**config.mk**
```make
export PLATFORM = ihp-sg13g2
export DESIGN_NAME = serial_complement
export DESIGN_NICKNAME = d
export VERILOG_FILES = /design/src/rtl/serial_complement_pkg.sv /design/src/rtl/complement_bit_cell.sv /design/src/rtl/serial_complement.sv
export SDC_FILE = /design/constraint.sdc
export NUM_CORES = 1
export LEC_CHECK = 0
export ABC_AREA = 1
export BUFFER_PORTS_ARGS = -buffer_cell sg13g2_buf_2
export CORE_MARGIN = 20
export CORE_UTILIZATION = 35
export CTS_CLUSTER_DIAMETER = 30
export DETAILED_ROUTE_END_ITERATION = 6
export GPL_TIMING_DRIVEN = 1
export PLACE_DENSITY = 0.57
export SYNTH_ARGS = -nofsm -noshare
export SYNTH_HDL_FRONTEND = slang
export SYNTH_HIERARCHICAL = 1
export SYNTH_SLANG_ARGS = --single-unit
```
**constraint.sdc**
```tcl
create_clock -name clk -period 1.2 [get_ports clk]
set_input_delay 0.06 -clock clk [delete_from_list [all_inputs] [get_ports clk]]
set_output_delay 0.06 -clock clk [all_outputs]
set_load 0.005 [all_outputs]
```
**src/rtl/serial_complement_pkg.sv**
```systemverilog
// Shared types and constants for the bit-serial complement unit.
// Holds the FSM state encoding and the mode selector values.
package serial_complement_pkg;

  typedef enum logic [1:0] {
    IDLE  = 2'd0,
    SHIFT = 2'd1,
    DONE  = 2'd2
  } state_t;

  localparam logic MODE_ONES = 1'b0;
  localparam logic MODE_TWOS = 1'b1;

endpackage

```
**src/rtl/complement_bit_cell.sv**
```systemverilog
// One-bit combinational complement step, applied LSB first.
// Ports: a_i, mode, seen_one in; r_i, next_seen_one out.
module complement_bit_cell
  import serial_complement_pkg::*;
(
  input  logic a_i,
  input  logic mode,
  input  logic seen_one,
  output logic r_i,
  output logic next_seen_one
);

  // Two's complement copies bits up to and including the
  // first 1, then inverts the rest.
  always_comb begin
    r_i = ~a_i;
    if (mode == MODE_TWOS && !seen_one) r_i = a_i;
  end

  assign next_seen_one = seen_one | a_i;

endmodule

```
**src/rtl/serial_complement.sv**
```systemverilog
// Bit-serial ones'/two's complement with start/busy/done.
// Ports: clk, rst, start, mode, a in; busy, done, result,
// overflow, zero out (all registered).
module serial_complement
  import serial_complement_pkg::*;
#(
  parameter int WIDTH = 8,
  localparam int CNT_W = $clog2(WIDTH)
) (
  input  logic             clk,
  input  logic             rst,
  input  logic             start,
  input  logic             mode,
  input  logic [WIDTH-1:0] a,
  output logic             busy,
  output logic             done,
  output logic [WIDTH-1:0] result,
  output logic             overflow,
  output logic             zero
);

  localparam logic [WIDTH-1:0] MSB_ONLY =
    {1'b1, {(WIDTH-1){1'b0}}};
  localparam logic [CNT_W-1:0] LAST = CNT_W'(WIDTH-1);

  state_t           state;
  logic [WIDTH-1:0] sreg;
  logic [WIDTH-1:0] acc;
  logic [WIDTH-1:0] acc_next;
  logic [CNT_W-1:0] cnt;
  logic             mode_q;
  logic             seen_one;
  logic             r_i;
  logic             next_seen_one;

  complement_bit_cell u_cell (
    .a_i          (sreg[0]),
    .mode         (mode_q),
    .seen_one     (seen_one),
    .r_i          (r_i),
    .next_seen_one(next_seen_one)
  );

  // New bit enters at the MSB; after WIDTH shifts the
  // first-processed bit has reached bit 0.
  assign acc_next = {r_i, acc[WIDTH-1:1]};

  always_ff @(posedge clk) begin
    if (rst) begin
      state    <= IDLE;
      busy     <= 1'b0;
      done     <= 1'b0;
      result   <= '0;
      overflow <= 1'b0;
      zero     <= 1'b0;
      cnt      <= '0;
      seen_one <= 1'b0;
      sreg     <= '0;
      acc      <= '0;
      mode_q   <= MODE_ONES;
    end else begin
      unique case (state)
        IDLE: begin
          if (start) begin
            sreg     <= a;
            mode_q   <= mode;
            cnt      <= '0;
            seen_one <= 1'b0;
            acc      <= '0;
            busy     <= 1'b1;
            state    <= SHIFT;
          end
        end
        SHIFT: begin
          sreg     <= sreg >> 1;
          acc      <= acc_next;
          seen_one <= next_seen_one;
          cnt      <= cnt + CNT_W'(1);
          if (cnt == LAST) begin
            // Only the two's complement of MSB_ONLY is
            // MSB_ONLY itself, so test the final result.
            result   <= acc_next;
            zero     <= (acc_next == '0);
            overflow <= (mode_q == MODE_TWOS) &&
                        (acc_next == MSB_ONLY);
            busy     <= 1'b0;
            done     <= 1'b1;
            state    <= DONE;
          end
        end
        DONE: begin
          done  <= 1'b0;
          state <= IDLE;
        end
        default: begin
          busy  <= 1'b0;
          done  <= 1'b0;
          state <= IDLE;
        end
      endcase
    end
  end

endmodule

```
==> results by group, run 1 <==
Run status
  • Status: finished, final reports clean

Timing
  • Max frequency: 1.01 GHz
  • Final hold vios: 0
  • Crit path time final: 989 ps
  • Clock Skew: 5.51 ps
  • Slew HR: 0.931
  • RSZ-0062 raised after global routing: no
  • Slew @ Worst Pin: 174 ps
  • Hold_ws: 41.7 ps
  • Final worst-path cycle share: 0.824
  • Max-fanout violation count: 0
  • Setup Viol. Count Final: 0
  • Slew Limit Fails: 0
  • TNS Setup: 0 ps

Clock tree
  • H-Tree Level Count: 3
  • Root Driver: buf_4
  • Clock-pin slew on the worst setup and hold paths: 40 ps
  • Hold buffers post-CTS: 1
  • Post-CTS sizing: 0
  • Bufs on Longest Clock Path: 2
  • Cts bufs inserted: 9
  • Setup bufs post-CTS: 0
  • CTS tree: built
  • Worst skew pair latency: 220 ps
  • TritonCTS Sinks: 34

Pwr
  • Power Density: 665 nW/um^2
  • Maximum vdd ir drop: 0.00416 V
  • Clock power share: 0.245
  • Sw power: 0.000377 W
  • Sw Share: 0.164
  • Flop pwr share: 0.695
  • Logic pwr share: 0.060
  • Total power: 0.00229 W
  • Power Internal: 0.00192 W
  • Leak Pwr: 257 nW

Routing
  • Routed vias: 1240
  • Iter 0 DRT Violations: 60
  • Avg WL per Cell: 18.9 um
  • DRT antenna net count: 0
  • Total Wirelength: 4580 um
  • # DRC: 0
  • Vias/cell: 5.10
  • Pre-antenna DRT Iters: 4

Synth
  • Synth Register Bits: 34
  • Yosys cell types: 21
  • Cells after Synth: 164
  • Syn Std Cell Area: 2790 um^2
  • Synth top area cells: dfrbpq_1, a21oi_1, o21ai_1
  • Yosys warns: 4
  • Post-synth top area share: 0.598
  • Area leader, netlist: dfrbpq_1
  • Seq/Total Area, Yosys: 0.598
  • Syn Area/Cell: 17.0 um^2

Final layout
  • Commonest cells after routing, fill and taps aside: dfrbpq_1, tiehi, a21oi_1, buf_2, inv_1
  • Area Growth Syn to Fin: 23.8%
  • Design area: 3450 um^2
  • # diodes: 0
  • Share of cells above drive strength 1: 0.181
  • Layout net count: 251

Floorplanning
  • Die Y: 129 um
  • Tap cells: 0
  • Initial Util: 0.377
  • Core ar.: 7380 um^2
  • I/O Pins: 24
  • DIE AREA: 16700 um^2
  • Die width: 129 um
  • Number of core rows: 22

GRT
  • GRT Overall Usage: 0.0425
  • Initial antenna violation count: 0
  • Number of global-route vias before repair: 1314
  • Total congestion overflow: 0
  • Pin count of the biggest net entering global routing: 9
  • First-pass GRT wire length: 7500 um

Worst setup path
  • Slowest-stage cell, CP: dfrbpq_1
  • Maximum net fanout on the critical path: 6
  • CP Data Required Time: 1290 ps
  • CP Launch Type: flop
  • Crit-path cells: nand3_1, nor2_2, buf_1, nor2_1, nor3_1
  • CP peak stage delay: 220 ps
  • Crit path DAT: 1070 ps
  • WS Path Type: reg -> reg
  • Worst Setup End Kind: flop
  • Reg2reg path depth: 5

Placement
  • Final HPWL DP: 3480 um
  • I/O Buffers: 23
  • Placed Instance Area: 3270 um^2
  • Routability cong.: 0.471

Min path
  • Hold depth: 3
  • Worst Hold Class: in -> reg

Run
  • MaxCap Viol Count: 0
metal layers:
metal / global-route usage / vias up / routed length [um]
Metal1: - / 700 / -
Metal3: 0.0731 / 10 / 2170
Metal5: 0 / - / 0
Metal4: 0 / 0 / 31
Metal2: 0.0998 / 530 / 2380
stage by stage:
stage,util,setup slack (ps),cells
5_1_grt,0.467,98.1,243
3_5_place_dp,0.443,218,227
2_1_floorplan,-,292,197
6_report,0.467,211,243
3_3_place_gp,0.443,225,227
4_1_cts,0.467,205,243
final cells by class:
type	instances	area, um^2
fill	460	3930
sequential	34	1670
multi-input combinational	104	936
timing repair buffer	38	328
tie	34	247
clock buffer	9	131
inverter	18	111
clock inverter	6	32.7
cell families after synthesis:
family	count (synthesis)	synth area share
compound gates	57	0.193
simple gates	47	0.143
flops	34	0.598
buf+inv	25	0.0638
other cells	1	0.00260
power by group through the flow:
stage / sequential, W / clock [W] / combinational (W)
global placement: 0.00161 / 0 / 0.000133
floorplan: 0.00161 / 0 / 0.0000925
global route: 0.00160 / 0.000623 / 0.000159
finish: 0.00160 / 0.000563 / 0.000137
CTS: 0.00159 / 0.000580 / 0.000136
detailed placement: 0.00161 / 0 / 0.000132
worst max-delay path: cells and delay by family, from the launching register on:
kind	cells	cell delay, ps
buf+inv	1	170
simple gates	4	450
flops	1	220
sequential cells by signal (all words and copies together) (netlist names):
| register | cells |
|---|---|
| mode_q | 1 |
| seen_one | 1 |
| cnt | 3 |
| done | 1 |
| zero | 1 |
| busy | 1 |
| state | 2 |
| result | 8 |
| overflow | 1 |
| sreg | 8 |
| acc | 7 |
synthesized netlist by cell type, drive strengths merged:
cell type,number
tiehi,1
a21oi,31
inv,18
nor3,2
nor2b,8
a22oi,9
dfrbpq,34
nor4,2
buf,7
nand2b,2
nand4,1
o21ai,17
nor2,16
nand2,13
nand3,3
worst paths after layout:
kind	from	to	slack, ps
worst max-delay path	cnt[0]	result[7]	210
worst min-delay path	a[7]	sreg[7]	40
worst max register to register	cnt[0]	result[7]	210
worst min register to register	cnt[2]	cnt[2]	290
(Power assumes the default switching activity.)
==> run 2: changes to the inputs <==
--- a/config.mk
+++ b/config.mk
@@ -5,7 +5,7 @@
 export SDC_FILE = /design/constraint.sdc
 export NUM_CORES = 1
 export LEC_CHECK = 0
-export ABC_AREA = 1
+export ABC_AREA = 0
 export BUFFER_PORTS_ARGS = -buffer_cell sg13g2_buf_2
 export CORE_MARGIN = 20
 export CORE_UTILIZATION = 35
==> constraint.sdc (replaced) <==
create_clock -name clk -period 1 [get_ports clk]
set_input_delay 0.05 -clock clk [delete_from_list [all_inputs] [get_ports clk]]
set_output_delay 0.05 -clock clk [all_outputs]
set_load 0.005 [all_outputs]
==> results by group, run 2 <==
Final layout
  • Commonest non-fill, non-tap cell in the layout: tiehi
  • Area Growth Syn to Fin: 27.5%
  • Top Registers: result x8, sreg x8, acc x7
  • Commonest cells after routing, fill and taps aside: tiehi, dfrbpq_1, nor2_1, buf_2, buf_1
  • Util after Layout: 0.466
  • Share of cells above drive strength 1: 0.170
  • # diodes: 0
  • Final std cells w/o fill: 253
  • Layout net count: 261
  • Fill cells: 476

Worst setup path
  • Worst R2R Start: acc[1]
  • Reg2reg end: overflow
  • Worst Setup End Kind: flop
  • CP Data Required Time: 1100 ps
  • R2r setup slk: 60 ps
  • CP Launch Type: flop
  • Crit path DAT: 1040 ps
  • Maximum net fanout on the critical path: 3
  • Reg2reg path depth: 4
  • Critical Path Start: acc[1]
  • WS Path Type: reg -> reg

Timing
  • TNS Setup: 0 ps
  • Final worst-path cycle share: 0.943
  • Crit path time final: 943 ps
  • Slew Limit Fails: 0
  • Clock Skew: 2.44 ps
  • Hold_ws: 9.34 ps
  • Slew @ Worst Pin: 190 ps
  • Slew HR: 0.924
  • Max-fanout violation count: 0
  • Max frequency: 1.06 GHz
  • Final hold vios: 0
  • Setup slack after layout: 56.8 ps
  • Setup Viol. Count Final: 0

Clock tree
  • Cts bufs inserted: 9
  • Root Driver: buf_4
  • Clock-pin slew on the worst setup and hold paths: 40 ps
  • CTS tree: built
  • H-Tree Level Count: 3
  • Worst skew pair latency: 230 ps
  • TritonCTS Sinks: 34
  • Bufs on Longest Clock Path: 2

Synth
  • Syn Std Cell Area: 2850 um^2
  • Seq/Total Area, Yosys: 0.584
  • Synth top area cells: dfrbpq_1, nor2_1, mux2_1
  • Synth Register Bits: 34
  • Yosys cell types: 23
  • Top cells by count, synth: dfrbpq_1, nor2_1, nand2_1, a21oi_1, a22oi_1
  • Synth Flop Type: dfrbpq_1
  • Syn Area/Cell: 17.7 um^2
  • Post-synth top area share: 0.584
  • Yosys warns: 4
  • Area leader, netlist: dfrbpq_1
  • Most frequent cell after synthesis: dfrbpq_1
  • Cells after Synth: 161

Routing
  • Metal4 WL: 16 um
  • # DRC: 0
  • Total Wirelength: 5030 um
  • Routed vias: 1273
  • DRT antenna net count: 0
  • Metal2 Wirelength: 2780 um
  • Iter 0 DRT Violations: 46
  • Pre-antenna DRT Iters: 4
  • Max Used Layer: Metal4
  • Metal3 WL: 2230 um
  • Vias/cell: 5.03
  • Avg WL per Cell: 19.9 um

Min path
  • Hold Crit Start: rst
  • Hold depth: 2
  • Hold Crit Endpoint: mode_q
  • Worst Hold Class: in -> reg

Placement
  • Placement Setup Slack: 31.4 ps
  • Placed Cells: 233
  • I/O Buffers: 23
  • Routability cong.: 0.491
  • Final HPWL DP: 3750 um

Pwr
  • Maximum vdd ir drop: 0.00460 V
  • Power Density: 761 nW/um^2
  • Leak Pwr: 273 nW
  • Sw Share: 0.163
  • Sw power: 0.000452 W
  • Logic pwr share: 0.066
  • Clock power share: 0.247
  • Power Internal: 0.00232 W
  • Flop pwr share: 0.687

Run status
  • Status: finished, final reports clean

GRT
  • Number of global-route vias before repair: 1388
  • First-pass GRT wire length: 8410 um
  • Pin count of the biggest net entering global routing: 9
  • GRT Overall Usage: 0.0445
  • Initial antenna violation count: 0
  • Total congestion overflow: 0

Floorplanning
  • Core ar.: 7800 um^2
  • Die width: 130 um
  • DIE AREA: 17000 um^2
  • Tap cells: 0
  • I/O Pins: 24
  • Initial Util: 0.366
  • Die Y: 130 um
  • Number of core rows: 23

Run
  • MaxCap Viol Count: 0
==> run 2: changes by cell type after synthesis, moves of 3 or more <==
cell,previous run,this run
nand2_1,11,21
nor2_1,13,30
inv_2,4,0
mux2_1,0,9
a21oi_1,30,16
o21ai_1,17,1
inv_1,13,5
nor2_2,3,0
nor2b_1,8,0
nor3_1,2,10
==> run 2: how the worst max path moves through the flow <==
stage               end  slack, ps  cells after the start
2_1_floorplan  overflow         90                      5
3_3_place_gp    sreg[1]          7                      4
6_report       overflow         60                      4
5_1_grt         sreg[4]         -8                      4
4_1_cts         sreg[1]         20                      4
3_5_place_dp    sreg[1]         30                      4
==> run 2: critical path: stages, from the launching register on <==
cell,delay (ps)
dfrbpq_2,190
or4_1,210
nor4_2,150
nand4_1,150
a21oi_1,110
==> run 2: cell families after synthesis <==
| logic type | after synthesis | synth area share |
|---|---|---|
| buffers and inverters | 14 | 0.0394 |
| other | 1 | 0.00254 |
| AOI/OAI and AO/OA | 28 | 0.0959 |
| muxes | 9 | 0.0572 |
| xor gates and xnor gates | 1 | 0.00509 |
| DFF | 34 | 0.584 |
| and+or+nand+nor | 74 | 0.216 |
==> run 2: routing by layer <==
| layer | up-vias | GRT usage |
|---|---|---|
| Metal5 | - | 0 |
| Metal1 | 724 | - |
| Metal4 | 0 | 0 |
| Metal2 | 544 | 0.117 |
| Metal3 | 5 | 0.0673 |
==> run 2: layout make-up <==
type,instances,area (um^2),area share
flip-flops and latches,34,1670,0.458
multi-input cells,112,1080,0.296
repair buffers,53,459,0.126
tie cells,34,247,0.0678
clock buffers,9,131,0.0359
clock inverters,6,32.7,0.00897
inverters,5,27.2,0.00748
==> run 2: per-stage QoR <==
step / total power, W / cell area [um^2]
6_report: 0.00277 / 3640
2_1_floorplan: 0.00204 / 3090
3_5_place_dp: 0.00210 / 3410
3_3_place_gp: 0.00210 / 3410
5_1_grt: 0.00289 / 3640
4_1_cts: 0.00280 / 3600
==> run 2: repair_timing <==
item,4_1_cts,5_1_grt
hold endpoints to repair,2,0
gates resized for setup,0,4
setup buffers,0,3
setup endpoints to repair,0,19
hold buffers,2,0
==> run 2: power by group through the flow <==
stage	Combinational [W]	Sequential (W)	Clock (W)
after floorplan	0.000115	0.00192	0
after detailed placement	0.000173	0.00193	0
after global placement	0.000173	0.00193	0
final	0.000183	0.00191	0.000684
after CTS	0.000179	0.00190	0.000721
after global routing	0.000207	0.00191	0.000773
==> run 3: changes to the inputs <==
--- a/config.mk
+++ b/config.mk
@@ -6,7 +6,7 @@
 export NUM_CORES = 1
 export LEC_CHECK = 0
 export ABC_AREA = 0
-export BUFFER_PORTS_ARGS = -buffer_cell sg13g2_buf_2
+export BUFFER_PORTS_ARGS = -buffer_cell sg13g2_buf_4
 export CORE_MARGIN = 20
 export CORE_UTILIZATION = 35
 export CTS_CLUSTER_DIAMETER = 30
==> results by group, run 3 (same netlist as run 2, synthesis figures left out) <==
Run status
  • Status: finished, final reports clean

Timing
  • Crit path time final: 973 ps
  • Max-fanout violation count: 0
  • Final worst-path cycle share: 0.973
  • Slew @ Worst Pin: 319 ps
  • Final hold vios: 0
  • Slew Limit Fails: 0
  • RSZ-0062 raised after global routing: yes
  • TNS Setup: 0 ps
  • Slew HR: 0.873
  • Max frequency: 1.03 GHz
  • Hold_ws: 110 ps
  • Setup slack after layout: 26.8 ps
  • Setup Viol. Count Final: 0
  • Clock Skew: 6.88 ps

GRT
  • Number of global-route vias before repair: 1382
  • Pin count of the biggest net entering global routing: 9
  • GRT Overall Usage: 0.0438
  • Initial antenna violation count: 0
  • First-pass GRT wire length: 8190 um
  • Total congestion overflow: 0

Routing
  • Metal4 WL: 0 um
  • Total Wirelength: 5020 um
  • # DRC: 0
  • Vias/cell: 5.14
  • Metal2 Wirelength: 2740 um
  • Pre-antenna DRT Iters: 4
  • Metal3 WL: 2280 um
  • Iter 0 DRT Violations: 56
  • Routed vias: 1305
  • Avg WL per Cell: 19.7 um
  • DRT antenna net count: 0

Worst setup path
  • Reg2reg path depth: 5
  • Slowest-stage cell, CP: or4_1
  • Crit-path cells: or4_1, nor4_2, buf_1, nand3b_1, a21oi_1
  • Maximum net fanout on the critical path: 3
  • Worst Setup End Kind: flop
  • CP Data Required Time: 1100 ps
  • Critical Path Start: acc[1]
  • CP Launch Type: flop
  • WS Path Type: reg -> reg
  • Crit path DAT: 1070 ps
  • CP peak stage delay: 230 ps
  • Worst R2R Start: acc[1]
  • R2r setup slk: 30 ps
  • Reg2reg end: zero

Floorplanning
  • Core ar.: 7800 um^2
  • Number of core rows: 23
  • Initial Util: 0.366
  • DIE AREA: 17000 um^2
  • I/O Pins: 24
  • Die width: 130 um
  • Die Y: 130 um
  • Tap cells: 0

Final layout
  • Layout net count: 262
  • Commonest non-fill, non-tap cell in the layout: buf_4
  • Top Registers: result x8, sreg x8, acc x7
  • Util after Layout: 0.488
  • Share of cells above drive strength 1: 0.181
  • # diodes: 0
  • Fill cells: 481
  • Commonest cells after routing, fill and taps aside: buf_4, tiehi, dfrbpq_1, nor2_1
  • Area Growth Syn to Fin: 33.4%

Min path
  • Hold depth: 4
  • Hold Crit Endpoint: sreg[4]
  • Hold Crit Start: a[4]
  • Worst Hold Class: in -> reg

Placement
  • Placement Setup Slack: -10.3 ps
  • Routability cong.: 0.491
  • Final HPWL DP: 3720 um
  • I/O Buffers: 23

Clock tree
  • Clock-pin slew on the worst setup and hold paths: 40 ps
  • Root Driver: buf_4
  • Bufs on Longest Clock Path: 2
  • CTS tree: built
  • Worst skew pair latency: 230 ps
  • TritonCTS Sinks: 34
  • Cts bufs inserted: 9
  • H-Tree Level Count: 3

Run
  • MaxCap Viol Count: 0

Pwr
  • Flop pwr share: 0.682
  • Logic pwr share: 0.073
  • Sw Share: 0.163
  • Power Internal: 0.00234 W
  • Leak Pwr: 266 nW
  • Clock power share: 0.245
  • Power Density: 734 nW/um^2
  • Sw power: 0.000456 W
  • Maximum vdd ir drop: 0.00767 V
==> run 3: changes by cell type in the layout (fill, tap and decap cells not counted), sizes merged <==
| cell | delta |
|---|---|
| dlygate4sd3 | +1 |
==> run 3: how the worst max path moves through the flow <==
stage                           to  slack [ps]
after floorplan           overflow          90
after global placement     sreg[7]          -8
after detailed placement   sreg[7]         -10
after CTS                 overflow          20
after global routing          zero         -50
final                         zero          30
==> run 3: what timing repair did <==
item,in CTS,in global routing
hold endpoints to repair,5,1
pin swaps,1,5
setup endpoints to repair,11,5
gates resized for setup,0,4
hold buffers,2,1
setup buffers,4,3
==> run 3: layout make-up <==
class	instances	area, um^2	area share
clock buffer	9	131	0.0343
clock inverter	6	32.7	0.00858
tie	34	247	0.0648
sequential	34	1670	0.439
multi-input combinational	112	1070	0.281
timing repair buffer	54	630	0.165
inverter	5	27.2	0.00715
==> run 3: metal layers <==
metal / up-vias / part of all wire / track usage
Metal1: 725 / - / -
Metal2: 580 / 0.55 / 0.111
Metal3: 0 / 0.45 / 0.0695
Metal4: 0 / 0 / 0
Metal5: - / 0 / 0
==> run 3: through the flow <==
stage / area, um^2 / std cells / total power (W)
2_1_floorplan: 3090 / 194 / 0.00204
3_3_place_gp: 3520 / 229 / 0.00211
3_5_place_dp: 3520 / 229 / 0.00211
4_1_cts: 3760 / 250 / 0.00282
5_1_grt: 3810 / 254 / 0.00290
6_report: 3810 / 254 / 0.00279
==> run 3: worst max-delay path, delay by kind of cell, from the launching register on <==
family | cells | cell delay, ps
compound gates | 1 | 80
buf+inv | 1 | 110
flops | 1 | 190
simple gates | 3 | 480
==> run 3: power by group through the flow <==
stage | Sequential [W] | Clock (W) | Combinational, W
3_3_place_gp | 0.00193 | 0 | 0.000181
3_5_place_dp | 0.00193 | 0 | 0.000182
4_1_cts | 0.00191 | 0.000717 | 0.000197
6_report | 0.00191 | 0.000685 | 0.000203
5_1_grt | 0.00191 | 0.000768 | 0.000227
2_1_floorplan | 0.00192 | 0 | 0.000115
